--- config.mk ---
export PLATFORM = asap7
export DESIGN_NAME = aha_clk_switch_ctrl
export DESIGN_NICKNAME = d
export VERILOG_FILES = /design/src/rtl/aha_clk_switch_ctrl.sv
export SDC_FILE = /design/constraint.sdc
export NUM_CORES = 1
export LEC_CHECK = 0
export BUFFER_PORTS_ARGS = -buffer_cell BUFx3_ASAP7_75t_R
export CAP_MARGIN = 15
export CELL_PAD_IN_SITES_DETAIL_PLACEMENT = 1
export CELL_PAD_IN_SITES_GLOBAL_PLACEMENT = 2
export CORE_MARGIN = 1
export CORE_UTILIZATION = 41
export CORNER = WC
export DETAILED_ROUTE_END_ITERATION = 10
export PLACE_DENSITY = 0.91
export SYNTH_ARGS = -nofsm -noshare
export SYNTH_HDL_FRONTEND = slang
export SYNTH_SLANG_ARGS = --single-unit
--- constraint.sdc ---
# times in ps, capacitances in fF
create_clock -name MASTER_CLK0 -period 640 [get_ports MASTER_CLK0]
set_input_delay 128 -clock MASTER_CLK0 [delete_from_list [all_inputs] [get_ports MASTER_CLK0]]
set_output_delay 128 -clock MASTER_CLK0 [all_outputs]
set_load 5 [all_outputs]
--- src/rtl/aha_clk_switch_ctrl.sv ---
// Control sequencer for the glitch-free two-source clock switch.
// Accepts select requests, drives SELECT, tracks the switch's synchronized
// enable flags and reports DONE, or a sticky ERR when the switch times out.
module aha_clk_switch_ctrl #(
  parameter int unsigned TIMEOUT_W   = 16,
  parameter int unsigned TIMEOUT     = 1024,
  parameter int unsigned SYNC_STAGES = 2
) (
  input  logic MASTER_CLK0,
  input  logic master_clk0_reset_n,
  input  logic REQ_VALID,
  input  logic REQ_SEL,
  output logic REQ_READY,
  input  logic ERR_CLR,
  input  logic CLK0_EN_STS,
  input  logic CLK1_EN_STS,
  output logic SELECT,
  output logic CUR_SEL,
  output logic BUSY,
  output logic DONE,
  output logic ERR
);

  localparam logic [TIMEOUT_W-1:0] TMO_MAX  = TIMEOUT_W'(TIMEOUT);
  localparam logic [TIMEOUT_W-1:0] TMO_LAST = TIMEOUT_W'(TIMEOUT - 1);

  typedef enum logic [1:0] {
    IDLE     = 2'd0,
    WAIT_OFF = 2'd1,
    WAIT_ON  = 2'd2,
    FAULT    = 2'd3
  } state_t;

  state_t                 state_q, state_d;
  logic                   tgt_q, tgt_d;
  logic [TIMEOUT_W-1:0]   timer_q, timer_d;
  logic                   select_d, cur_sel_d, busy_d, done_d, err_d, ready_d;
  logic [SYNC_STAGES-1:0] sync0_q, sync1_q;
  logic                   en0_s, en1_s;
  logic                   exit_c;
  logic                   tmo_c;

  // Enable-flag synchronizers; only the last stage is used by the FSM.
  always_ff @(posedge MASTER_CLK0 or negedge master_clk0_reset_n) begin
    if (!master_clk0_reset_n) begin
      sync0_q <= '0;
      sync1_q <= '0;
    end else begin
      sync0_q <= {sync0_q[SYNC_STAGES-2:0], CLK0_EN_STS};
      sync1_q <= {sync1_q[SYNC_STAGES-2:0], CLK1_EN_STS};
    end
  end

  assign en0_s = sync0_q[SYNC_STAGES-1];
  assign en1_s = sync1_q[SYNC_STAGES-1];

  // State, working registers and registered outputs.
  always_ff @(posedge MASTER_CLK0 or negedge master_clk0_reset_n) begin
    if (!master_clk0_reset_n) begin
      state_q   <= IDLE;
      tgt_q     <= 1'b0;
      timer_q   <= '0;
      SELECT    <= 1'b0;
      CUR_SEL   <= 1'b0;
      BUSY      <= 1'b0;
      DONE      <= 1'b0;
      ERR       <= 1'b0;
      REQ_READY <= 1'b1;
    end else begin
      state_q   <= state_d;
      tgt_q     <= tgt_d;
      timer_q   <= timer_d;
      SELECT    <= select_d;
      CUR_SEL   <= cur_sel_d;
      BUSY      <= busy_d;
      DONE      <= done_d;
      ERR       <= err_d;
      REQ_READY <= ready_d;
    end
  end

  // Next-state and next-output logic.
  always_comb begin
    state_d   = state_q;
    tgt_d     = tgt_q;
    timer_d   = timer_q;
    select_d  = SELECT;
    cur_sel_d = CUR_SEL;
    done_d    = 1'b0;
    exit_c    = 1'b0;
    // >= keeps the fault reachable even if the timer saturated while
    // crossing from WAIT_OFF into WAIT_ON on the last allowed cycle.
    tmo_c     = (timer_q >= TMO_LAST);

    unique case (state_q)
      IDLE: begin
        if (REQ_VALID) begin
          if (REQ_SEL == CUR_SEL) begin
            done_d = 1'b1;
          end else begin
            tgt_d    = REQ_SEL;
            select_d = REQ_SEL;
            timer_d  = '0;
            state_d  = WAIT_OFF;
          end
        end
      end
      WAIT_OFF: begin
        if (timer_q != TMO_MAX) timer_d = timer_q + TIMEOUT_W'(1);
        exit_c = tgt_q ? ~en0_s : ~en1_s;
        if (exit_c)     state_d = WAIT_ON;
        else if (tmo_c) state_d = FAULT;
      end
      WAIT_ON: begin
        if (timer_q != TMO_MAX) timer_d = timer_q + TIMEOUT_W'(1);
        exit_c = tgt_q ? en1_s : en0_s;
        if (exit_c) begin
          cur_sel_d = tgt_q;
          done_d    = 1'b1;
          state_d   = IDLE;
        end else if (tmo_c) begin
          state_d = FAULT;
        end
      end
      FAULT: begin
        if (ERR_CLR) begin
          select_d = CUR_SEL;
          state_d  = IDLE;
        end
      end
      default: state_d = IDLE;
    endcase

    busy_d  = (state_d == WAIT_OFF) || (state_d == WAIT_ON);
    ready_d = (state_d == IDLE);
    err_d   = (state_d == FAULT);
  end

endmodule

==> impl_results.md, run 1 <==
* Mean routed wirelength per cell at roughly 1.6 um
* Crit path time final at about 540 ps
* Row Count at 26
* Residual DRC at 0
* Vias per std cell at about 6
* Slew headroom at between 30 and 40%
* Layout cell share with drive strength beyond 1 at a little under a quarter
* H-tree levels at 2
* DR vias at roughly 1500
* Most frequent cells in the layout: DFFASRHQNx1, TIEHIx1, INVx1, AND3x1, BUFx3
* Pre-CTS WS at roughly 110 ps
* WL M2 at approximately 150 um
* CP Max Fanout at 7
* Setup bufs post-CTS at 0
* Pin count of the biggest net entering global routing at 30
* Final HPWL DP at between 300 and 400 um
* Diode count at 0
* Max Root-Sink Buffers at 2
* Startpoint types: flip-flop
* CTS tree: built
* Worst Tran Pin Value at between 200 and 250 ps
* Starting Density at 43.4%
* Crit Path Category: flip-flop to flip-flop
* WL final at around 400 um
* Final setup fails at 0
* Vias in the first global route at approximately 1500
* Syn Area/Cell at 0.145 um^2
* Pre-antenna DRT Iters at 2
* Yosys Warn Count at 1
* Max-slew violations at 0
* Post-synth cell types at 25
* DRT iter0 DRCs at 9
* Die X at between 9 and 10 um
* DR top layer: M5
* Utilization after layout at 51.8%
* CP arrival at roughly 600 ps
* CTS Buf Count at 5
* Routability congestion estimate from global placement at around 0.52
* Tcrit/Tclk final at 84.8%
* Sequential share of the synthesized area at between 40% and 50%
* Layout fillers at 346
* Max frequency at 1840 MHz
* Type of the worst min-delay path: input pin to flip-flop
* GRT overflow at 0
* Max Cap Viol at 0
* Critical Path RT at between 600 and 700 ps
* Synth Instances at about 150
* M4 WL at between 20 and 25 um
* Hold Fails Final Rpt at 0
* Setup ws final at around 100 ps
* Core Area at 51.2 um^2
* Die ar. at between 80 and 90 um^2
* First-pass GRT wire length at 666 um
* Clk slew on worst S/H paths at just under 50 ps
* Setup TNS at 0 ps
* Post-layout nets at roughly 200
* Cts hold-fix bufs at 0
* PwrDens at 6290 nW/um^2
* CTS resizes at 0
* ANT nets after route at 0
* Clk_skew at 8.27 ps
* RSZ-0062 raised after global routing: no
* Leakage Power at 253 nW
* I/O Pins at 13
* Worst Setup End Kind: flip-flop
* Area growth from synthesis to layout at 19.3%
* Cell Area, Synth at between 20 and 25 um^2
* Clock Sink Count at 29
* Outcome: finished, final reports clean
* Later-pin clock latency in the skew report at between 70 and 80 ps
* Buffers on Ports at 12
* Root buf cell: BUFx2
* GR Util All Layers at 5.93%
* Die Ht at 9.36 um
* M3 wire length at about 210 um
* Max VDD drop at between 0.001 and 0.0015 V
* Synthesized flop and latch total at 29
==> synth_stat cells <==
cell,instances,area share [%]
XNOR2x2,2,1.4
OA211x2,3,1.6
NAND3x1,1,0.72
AND4x1,2,0.92
XOR2x2,4,2.9
OA21x2,3,1.4
OR4x1,7,3.2
DFFASRHQNx1,29,49
OAI21x1,9,4.7
AO22x1,1,0.59
NOR2x1,2,0.79
AO32x1,1,0.52
AND3x1,13,5.1
OR2x2,1,0.39
OR3x1,11,4.3
TIEHIx1,1,0.20
AND5x1,2,1.0
NAND2x1,8,3.1
INVx1,20,3.9
AOI21x1,5,2.6
AND2x2,9,3.5
AND2x4,1,0.66
BUFx2,7,2.3
OR5x1,1,0.52
AO21x1,10,3.9
==> routing by layer <==
metal	vias up	GRT usage, %
M1	575	-
M2	853	12.0
M3	49	12.9
M4	14	2.02
M5	0	1.81
M6	0	0
M7	-	0
==> state kept, by name (all words and copies together), names as in the netlist <==
signal	flops
BUSY	1
CUR_SEL	1
DONE	1
ERR	1
REQ_READY	1
SELECT	1
state_q	2
sync0_q	2
sync1_q	2
tgt_q	1
timer_q	16
==> cell type report <==
cell class | count | area [um^2] | area share, %
flip-flops and latches | 29 | 11.0 | 41.5
multi-input cells | 96 | 9.80 | 37.0
well taps | 52 | 1.52 | 5.72
tie cells | 29 | 1.27 | 4.79
repair buffers | 14 | 1.20 | 4.51
inverters | 20 | 0.875 | 3.30
clock buffers | 7 | 0.773 | 2.92
clock inverters | 1 | 0.0875 | 0.330
==> worst paths after layout <==
check | depth (start not counted) | start | slack, ps | endpoint
hold / removal | 1 | CLK0_EN_STS | 42 | sync0_q[0]$_DFF_PN0_
setup / recovery | 6 | timer_q[1]$_DFFE_PN0P_ | 98 | timer_q[15]$_DFFE_PN0P_
min in group asynchronous | 1 | master_clk0_reset_n | 60 | SELECT$_DFFE_PN0P_
max in group asynchronous | 1 | master_clk0_reset_n | 504 | REQ_READY$_DFF_PN1_
setup reg to reg | 6 | timer_q[1]$_DFFE_PN0P_ | 98 | timer_q[15]$_DFFE_PN0P_
hold reg to reg | 1 | sync0_q[0]$_DFF_PN0_ | 68 | sync0_q[1]$_DFF_PN0_
==> cell families (layout without fill, tap and decap cells) <==
logic type                after synthesis  count (layout)  synth area share (%)
AOI/OAI and AO/OA                      32              32                  15.4
xor gates and xnor gates                6               6                  4.33
buffers and inverters                  27              42                  6.23
DFF                                    29              29                  49.5
other                                   1              29                 0.197
and+or+nand+nor                        58              58                  24.4
==> critical path, cell delays in order, from the launching register on <==
cell and delay (ps):
DFFASRHQNx1 125, OR4x1 95, OR3x1 71, OR4x1 75
OR4x1 65, XOR2x2 54, AND2x4 26
==> through the flow <==
stage	hold WS (ps)	total power [mW]	instances	cell area [um^2]
finish	42.5	0.167	248	26.5
floorplan	67.2	0.123	181	23.4
CTS	40.8	0.168	248	26.5
global placement	67.3	0.133	240	25.6
detailed placement	69.2	0.136	240	25.6
global route	34.6	0.174	248	26.5
==> power by group <==
part           internal [mW]  leakage, nW  switching, mW  total, mW
clock                 0.0171         14.6         0.0153     0.0324
combinational         0.0338          178         0.0452     0.0792
sequential            0.0456         60.0        0.00946     0.0551
(Power assumes the default switching activity.)
==> run 2: changes to the inputs <==
--- a/config.mk
+++ b/config.mk
@@ -10,10 +10,10 @@
 export CELL_PAD_IN_SITES_DETAIL_PLACEMENT = 1
 export CELL_PAD_IN_SITES_GLOBAL_PLACEMENT = 2
 export CORE_MARGIN = 1
-export CORE_UTILIZATION = 41
+export CORE_UTILIZATION = 37
 export CORNER = WC
 export DETAILED_ROUTE_END_ITERATION = 10
-export PLACE_DENSITY = 0.91
+export PLACE_DENSITY = 0.87
 export SYNTH_ARGS = -nofsm -noshare
 export SYNTH_HDL_FRONTEND = slang
 export SYNTH_SLANG_ARGS = --single-unit
==> constraint.sdc (replaced) <==
# times in ps, capacitances in fF
create_clock -name MASTER_CLK0 -period 446 [get_ports MASTER_CLK0]
set_input_delay 89.2 -clock MASTER_CLK0 [delete_from_list [all_inputs] [get_ports MASTER_CLK0]]
set_output_delay 89.2 -clock MASTER_CLK0 [all_outputs]
set_load 5 [all_outputs]
==> run 2 against run 1 <==
The run now ends with negative setup slack unresolved; non-clock buffer count up 31; fmax up 20%; worst setup slack worse by 100 ps; global-route usage up 0.13 points; critical path depth unchanged; sequential power up 31%; final area up 9.5%; clock power up 44%; first-iteration DRC count up 110%; die area up 8.5%; total power up 57%; flip-flop and latch count unchanged; highest routed layer unchanged.
==> impl_results.md, run 2 (synthesized netlist as in run 1, its figures left out) <==
* CP Max Fanout at 3 (was 7)
* Worst Tran Pin Value at 140 ps (was 202 ps)
* CP arrival at 500 ps (was 589 ps)
* Die X at 9.75 um (was 9.36 um)
* GRT overflow at 0 (unchanged)
* Sw Ratio at 41.3% (was 42.0%)
* Clock Sink Count at 29 (unchanged)
* Final setup fails at 1 (was 0)
* Max reg flops at 16 (unchanged)
* Pin count of the biggest net entering global routing at 30 (unchanged)
* GR Util All Layers at 6.06% (was 5.93%)
* Largest Register: timer_q (unchanged)
* Later-pin clock latency in the skew report at 75 ps (was 76 ps)
* Post-layout nets at 234 (was 202)
* Sw power at 108 uW (was 70.0 uW)
* Starting Density at 38.1% (was 43.4%)
* Slew headroom at 56.2% (was 36.9%)
* Tcrit/Tclk final at 101% (was 84.8%)
* Combinational share of power at 54.4% (was 47.5%)
* Mean routed wirelength per cell at 1.62 um (was 1.60 um)
* CTS Buf Count at 5 (unchanged)
* Layout fillers at 401 (was 346)
* Failing checks: negative setup slack
* Worst Setup End Kind: flip-flop (unchanged)
* Pre-antenna DRT Iters at 3 (was 2)
* Routability congestion estimate from global placement at 0.550 (was 0.517)
* Vias in the first global route at 1593 (was 1486)
* Crit path time final at 451 ps (was 542 ps)
* Diode count at 0 (unchanged)
* Max-slew violations at 0 (unchanged)
* Die Ht at 9.75 um (was 9.36 um)
* Final Cell Area at 29.0 um^2 (was 26.5 um^2)
* Final HPWL DP at 357 um (was 301 um)
* CTS tree: built (unchanged)
* Type of the worst min-delay path: input pin to async pin (was input pin to flip-flop)
* Max frequency at 2220 MHz (was 1840 MHz)
* Row Count at 28 (was 26)
* Internal power at 153 uW (was 96.5 uW)
* Flop pwr share at 27.7% (was 33.0%)
* PwrDens at 9010 nW/um^2 (was 6290 nW/um^2)
* DRT iter0 DRCs at 19 (was 9)
* Vias per std cell at 5.71 (was 6.01)
* RSZ-0062 raised after global routing: yes (was no)
* First-pass GRT wire length at 743 um (was 666 um)
* Outcome: finished with violations (was finished, final reports clean)
* Most frequent cells in the layout: BUFx2, DFFASRHQNx1, TIEHIx1, INVx1 (was DFFASRHQNx1, TIEHIx1, INVx1, AND3x1, BUFx3)
* Core Area at 58.4 um^2 (was 51.2 um^2)
* Setup ws final at -5.34 ps (was 97.5 ps)
* Hold Fails Final Rpt at 0 (unchanged)
* Max Cap Viol at 0 (unchanged)
* Die ar. at 95.0 um^2 (was 87.6 um^2)
* Critical Path RT at 494 ps (was 686 ps)
* ANT nets after route at 0 (unchanged)
* Max Root-Sink Buffers at 2 (unchanged)
* Residual DRC at 0 (unchanged)
* WL final at 459 um (was 396 um)
* Pre-CTS WS at -11.0 ps (was 109 ps)
* Layout cell share with drive strength beyond 1 at 33.8% (was 23.0%)
* Buffers on Ports at 12 (unchanged)
* I/O Pins at 13 (unchanged)
* Max VDD drop at 0.00153 V (was 0.00144 V)
* Clk network pwr share at 17.9% (was 19.4%)
* PnR Total Power at 262 uW (was 167 uW)
* Clk slew on worst S/H paths at 47 ps (was 48 ps)
* Area growth from synthesis to layout at 30.6% (was 19.3%)
* Placed cell areas at 27.8 um^2 (was 25.6 um^2)
* DR vias at 1621 (was 1491)
* H-tree levels at 2 (unchanged)
* Clk_skew at 6.45 ps (was 8.27 ps)
* Crit Path Category: flip-flop to flip-flop (unchanged)
* Most common cell after layout, fill and taps aside: BUFx2
* Startpoint types: flip-flop (unchanged)
* Leakage Power at 294 nW (was 253 nW)
* Root buf cell: BUFx2 (unchanged)
[run 2: cell count changes in the layout (fill, tap and decap cells not counted), sizes merged]
cell / before / now
AO32: 1 / 2
BUF: 21 / 52
[run 2: power groups by stage]
stage               logic (mW)  registers (mW)  clock network (mW)
floorplan                0.103          0.0760                   0
global placement         0.136          0.0734                   0
detailed placement       0.140          0.0740                   0
CTS                      0.141          0.0726              0.0475
global route             0.149          0.0732              0.0492
finish                   0.142          0.0724              0.0467
[run 2: critical path, cell delays in order, from the launching register on]
cell         delay (ps)
DFFASRHQNx1         105
OR4x1                69
OR3x1                49
OR4x1                64
OR4x1                59
XOR2x2               52
AND2x4               26
[run 2: metrics by stage]
step / TNS, ps / util (%) / std cells / hold slack [ps]
after floorplan: -53.9 / - / 181 / 46.4
after global placement: -3.05 / 47.7 / 272 / 67.3
after detailed placement: -49.5 / 47.7 / 272 / 68.6
after CTS: -11.4 / 49.2 / 280 / 1.94
after global routing: -24.1 / 49.7 / 284 / 19.5
final: -5.34 / 49.7 / 284 / 21.7
[run 2: per-layer routing]
metal  global-route usage (%)  part of all wire (%)  wire length [um]  vias up
M2                       12.0                    37               171      916
M7                          0                     0                 0        -
M5                       1.67                   2.0                 9        0
M1                          -                     -                 -      643
M4                       1.98                   5.7                26        8
M6                          0                     0                 0        0
M3                       13.6                    55               251       54
[run 2: timing repair]
action	in CTS	in global routing
resized for setup	1	0
setup buffers	0	1
gates cloned	0	1
endpoints found under the setup margin	7	6
pin swaps	5	2
hold buffers	0	2
hold endpoints to repair	0	2
[run 2: path summary, 6_finish.rpt]
path	slack, ps	start	to	depth (start not counted)
min in group MASTER_CLK0	31	CLK0_EN_STS	sync0_q[0]$_DFF_PN0_	2
max reg2reg	-5	timer_q[0]$_DFFE_PN0P_	timer_q[15]$_DFFE_PN0P_	6
min	22	master_clk0_reset_n	state_q[0]$_DFF_PN0_	1
max in group asynchronous	351	master_clk0_reset_n	REQ_READY$_DFF_PN1_	1
min reg2reg	67	sync1_q[0]$_DFF_PN0_	sync1_q[1]$_DFF_PN0_	1
max	-5	timer_q[0]$_DFFE_PN0P_	timer_q[15]$_DFFE_PN0P_	6
[run 2: final cells by class]
type                            count  area [um^2]  area share, %
Clock inverter                      1       0.0875          0.301
Clock buffer                        7        0.773           2.66
Tap cell                           56         1.63           5.63
Sequential cell                    29         11.0           37.9
Multi-Input combinational cell     97         9.93           34.2
Inverter                           20        0.875           3.01
Tie cell                           29         1.27           4.37
Timing Repair Buffer               45         3.47           12.0
==> run 3: changes to the inputs <==
--- a/config.mk
+++ b/config.mk
@@ -10,10 +10,10 @@
 export CELL_PAD_IN_SITES_DETAIL_PLACEMENT = 1
 export CELL_PAD_IN_SITES_GLOBAL_PLACEMENT = 2
 export CORE_MARGIN = 1
-export CORE_UTILIZATION = 37
+export CORE_UTILIZATION = 44
 export CORNER = WC
 export DETAILED_ROUTE_END_ITERATION = 10
-export PLACE_DENSITY = 0.87
+export PLACE_DENSITY = 0.95
 export SYNTH_ARGS = -nofsm -noshare
 export SYNTH_HDL_FRONTEND = slang
 export SYNTH_SLANG_ARGS = --single-unit
==> constraint.sdc (replaced) <==
# times in ps, capacitances in fF
create_clock -name MASTER_CLK0 -period 542 [get_ports MASTER_CLK0]
set_input_delay 108.4 -clock MASTER_CLK0 [delete_from_list [all_inputs] [get_ports MASTER_CLK0]]
set_output_delay 108.4 -clock MASTER_CLK0 [all_outputs]
set_load 5 [all_outputs]
==> run 3 against run 2 <==
The run now ends clean; clock-buffer cell count rose by 1; worst hold slack improved by 4.9 ps; critical endpoint unchanged; clock power fell by 42%; cell count fell by 11%; sequential share of layout area rose by 3.5 points; flip-flop and latch count did not move; critical path type unchanged; critical path depth did not move; routed wire length fell by 10%; highest routed layer unchanged; global-route usage rose by 0.88 points; first-iteration DRC count rose by 26%; non-clock buffer count fell by 26.
==> impl_results.md, run 3 (synthesized netlist as in run 1, its figures left out) <==
* Outcome: finished, final reports clean (was finished with violations)
* I/O Pins at 13 (unchanged)
* Max Cap Viol at 0 (unchanged)
* Max-slew violations at 0 (unchanged)
* Max reg flops at 16 (unchanged)
* Clk_skew at 7.22 ps (was 6.45 ps)
* Largest Register: timer_q (unchanged)
* PwrDens at 7100 nW/um^2 (was 9010 nW/um^2)
* Die Ht at 9.11 um (was 9.75 um)
* Layout fillers at 358 (was 401)
* Pre-antenna DRT Iters at 3 (unchanged)
* Core Area at 49.7 um^2 (was 58.4 um^2)
* H-tree levels at 2 (unchanged)
* Final HPWL DP at 322 um (was 357 um)
* Crit Path Category: flip-flop to flip-flop (unchanged)
* M3 wire length at 226 um (was 251 um)
* Crit path time final at 509 ps (was 451 ps)
* Layout cell share with drive strength beyond 1 at 24.9% (was 33.8%)
* Pin count of the biggest net entering global routing at 30 (unchanged)
* Critical Path RT at 585 ps (was 494 ps)
* GR Util All Layers at 6.94% (was 6.06%)
* Setup TNS at 0 ps (was -5.34 ps)
* Residual DRC at 0 (unchanged)
* Die ar. at 82.9 um^2 (was 95.0 um^2)
* Later-pin clock latency in the skew report at 73 ps (was 75 ps)
* WL M2 at 143 um (was 171 um)
* Mean routed wirelength per cell at 1.62 um (about the same)
* RSZ-0062 raised after global routing: no (was yes)
* Final setup fails at 0 (was 1)
* Worst Setup End Kind: flip-flop (unchanged)
* M4 WL at 27 um (was 26 um)
* Cts hold-fix bufs at 0 (unchanged)
* CTS Buf Count at 5 (unchanged)
* Root buf cell: BUFx2 (unchanged)
* Max frequency at 1970 MHz (was 2220 MHz)
* Max Root-Sink Buffers at 2 (unchanged)
* Most frequent cells in the layout: DFFASRHQNx1, TIEHIx1, INVx1, BUFx2, AND3x1 (was BUFx2, DFFASRHQNx1, TIEHIx1, INVx1)
* Leakage Power at 252 nW (was 294 nW)
* Starting Density at 44.7% (was 38.1%)
* FF+latch area at 11.0 um^2 (unchanged)
* GRT overflow at 0 (unchanged)
* DR vias at 1512 (was 1621)
* PnR Total Power at 189 uW (was 262 uW)
* Multi-input logic area at 9.80 um^2 (was 9.93 um^2)
* Placed cells at 245 (was 272)
* Setup bufs post-CTS at 0 (unchanged)
* Vias in the first global route at 1551 (was 1593)
* Clock Sink Count at 29 (unchanged)
* Worst Tran Pin Value at 171 ps (was 140 ps)
* Slew headroom at 46.7% (was 56.2%)
* DRT iter0 DRCs at 24 (was 19)
* CP Max Fanout at 6 (was 3)
* Post-layout nets at 207 (was 234)
* Reg2Reg Depth at 6 (unchanged)
* Hold Fails Final Rpt at 0 (unchanged)
* CTS tree: built (unchanged)
* Die X at 9.11 um (was 9.75 um)
* Diode count at 0 (unchanged)
* CTS resizes at 0 (was 1)
* Buffers on Ports at 12 (unchanged)
* Startpoint types: flip-flop (unchanged)
* Fin cells at 253 (was 284)
* Vias per std cell at 5.98 (was 5.71)
* Routability congestion estimate from global placement at 0.519 (was 0.550)
* Row Count at 26 (was 28)
* Hold depth at 1
* WL final at 411 um (was 459 um)
* Type of the worst min-delay path: input pin to flip-flop (was input pin to async pin)
* Area growth from synthesis to layout at 19.7% (was 30.6%)
* ANT nets after route at 0 (unchanged)
* CP arrival at 552 ps (was 500 ps)
* Tcrit/Tclk final at 93.9% (was 101%)
* First-pass GRT wire length at 695 um (was 743 um)
* Max VDD drop at 0.00162 V (was 0.00153 V)
* Clk slew on worst S/H paths at 42 ps (was 47 ps)
-- run 3: path summary, 6_finish.rpt --
kind                                              from                 endpoint  slack (ps)
worst min-delay path                       CLK0_EN_STS     sync0_q[0]$_DFF_PN0_          27
max in group asynchronous          master_clk0_reset_n      REQ_READY$_DFF_PN1_         425
worst max register to register  timer_q[1]$_DFFE_PN0P_  timer_q[15]$_DFFE_PN0P_          33
min in group asynchronous          master_clk0_reset_n        tgt_q$_DFFE_PN0P_          41
worst max-delay path            timer_q[1]$_DFFE_PN0P_  timer_q[15]$_DFFE_PN0P_          33
worst min register to register    sync1_q[0]$_DFF_PN0_     sync1_q[1]$_DFF_PN0_          67
-- run 3: final cells by class --
class,count,area share [%]
well taps,52,5.70
tie cells,29,4.77
repair buffers,19,5.87
flip-flops and latches,29,41.3
multi-input cells,96,36.8
clock buffers,8,2.19
inverters,20,3.29
-- run 3: critical path, stage by stage (launching register included) --
cell         delay [ps]
DFFASRHQNx1         124
OR4x1                72
OR3x1                62
OR4x1                75
OR4x1                65
XOR2x2               54
AND2x4               26
-- run 3: report_power, final --
group | total [mW] | switching, mW | internal [mW]
logic | 0.0980 | 0.0561 | 0.0417
registers | 0.0635 | 0.00958 | 0.0539
clock network | 0.0272 | 0.0157 | 0.0115
-- run 3: layer usage --
metal | part of all wire, % | global-route usage [%] | up-vias
M1 | - | - | 585
M2 | 35 | 13.4 | 855
M3 | 55 | 15.3 | 58
M4 | 6.6 | 2.72 | 14
M5 | 3.2 | 2.20 | 0
M6 | 0 | 0 | 0
M7 | 0 | 0 | -
-- run 3: stage by stage --
step	instance area [um^2]	hold WS [ps]	util, %	setup WS [ps]
after floorplan	23.4	65.6	-	38.0
after global placement	26.0	67.3	52.4	54.7
after detailed placement	26.0	68.4	52.4	44.1
after CTS	26.6	25.5	53.6	35.5
after global routing	26.6	19.6	53.6	17.0
final	26.6	26.6	53.6	33.2
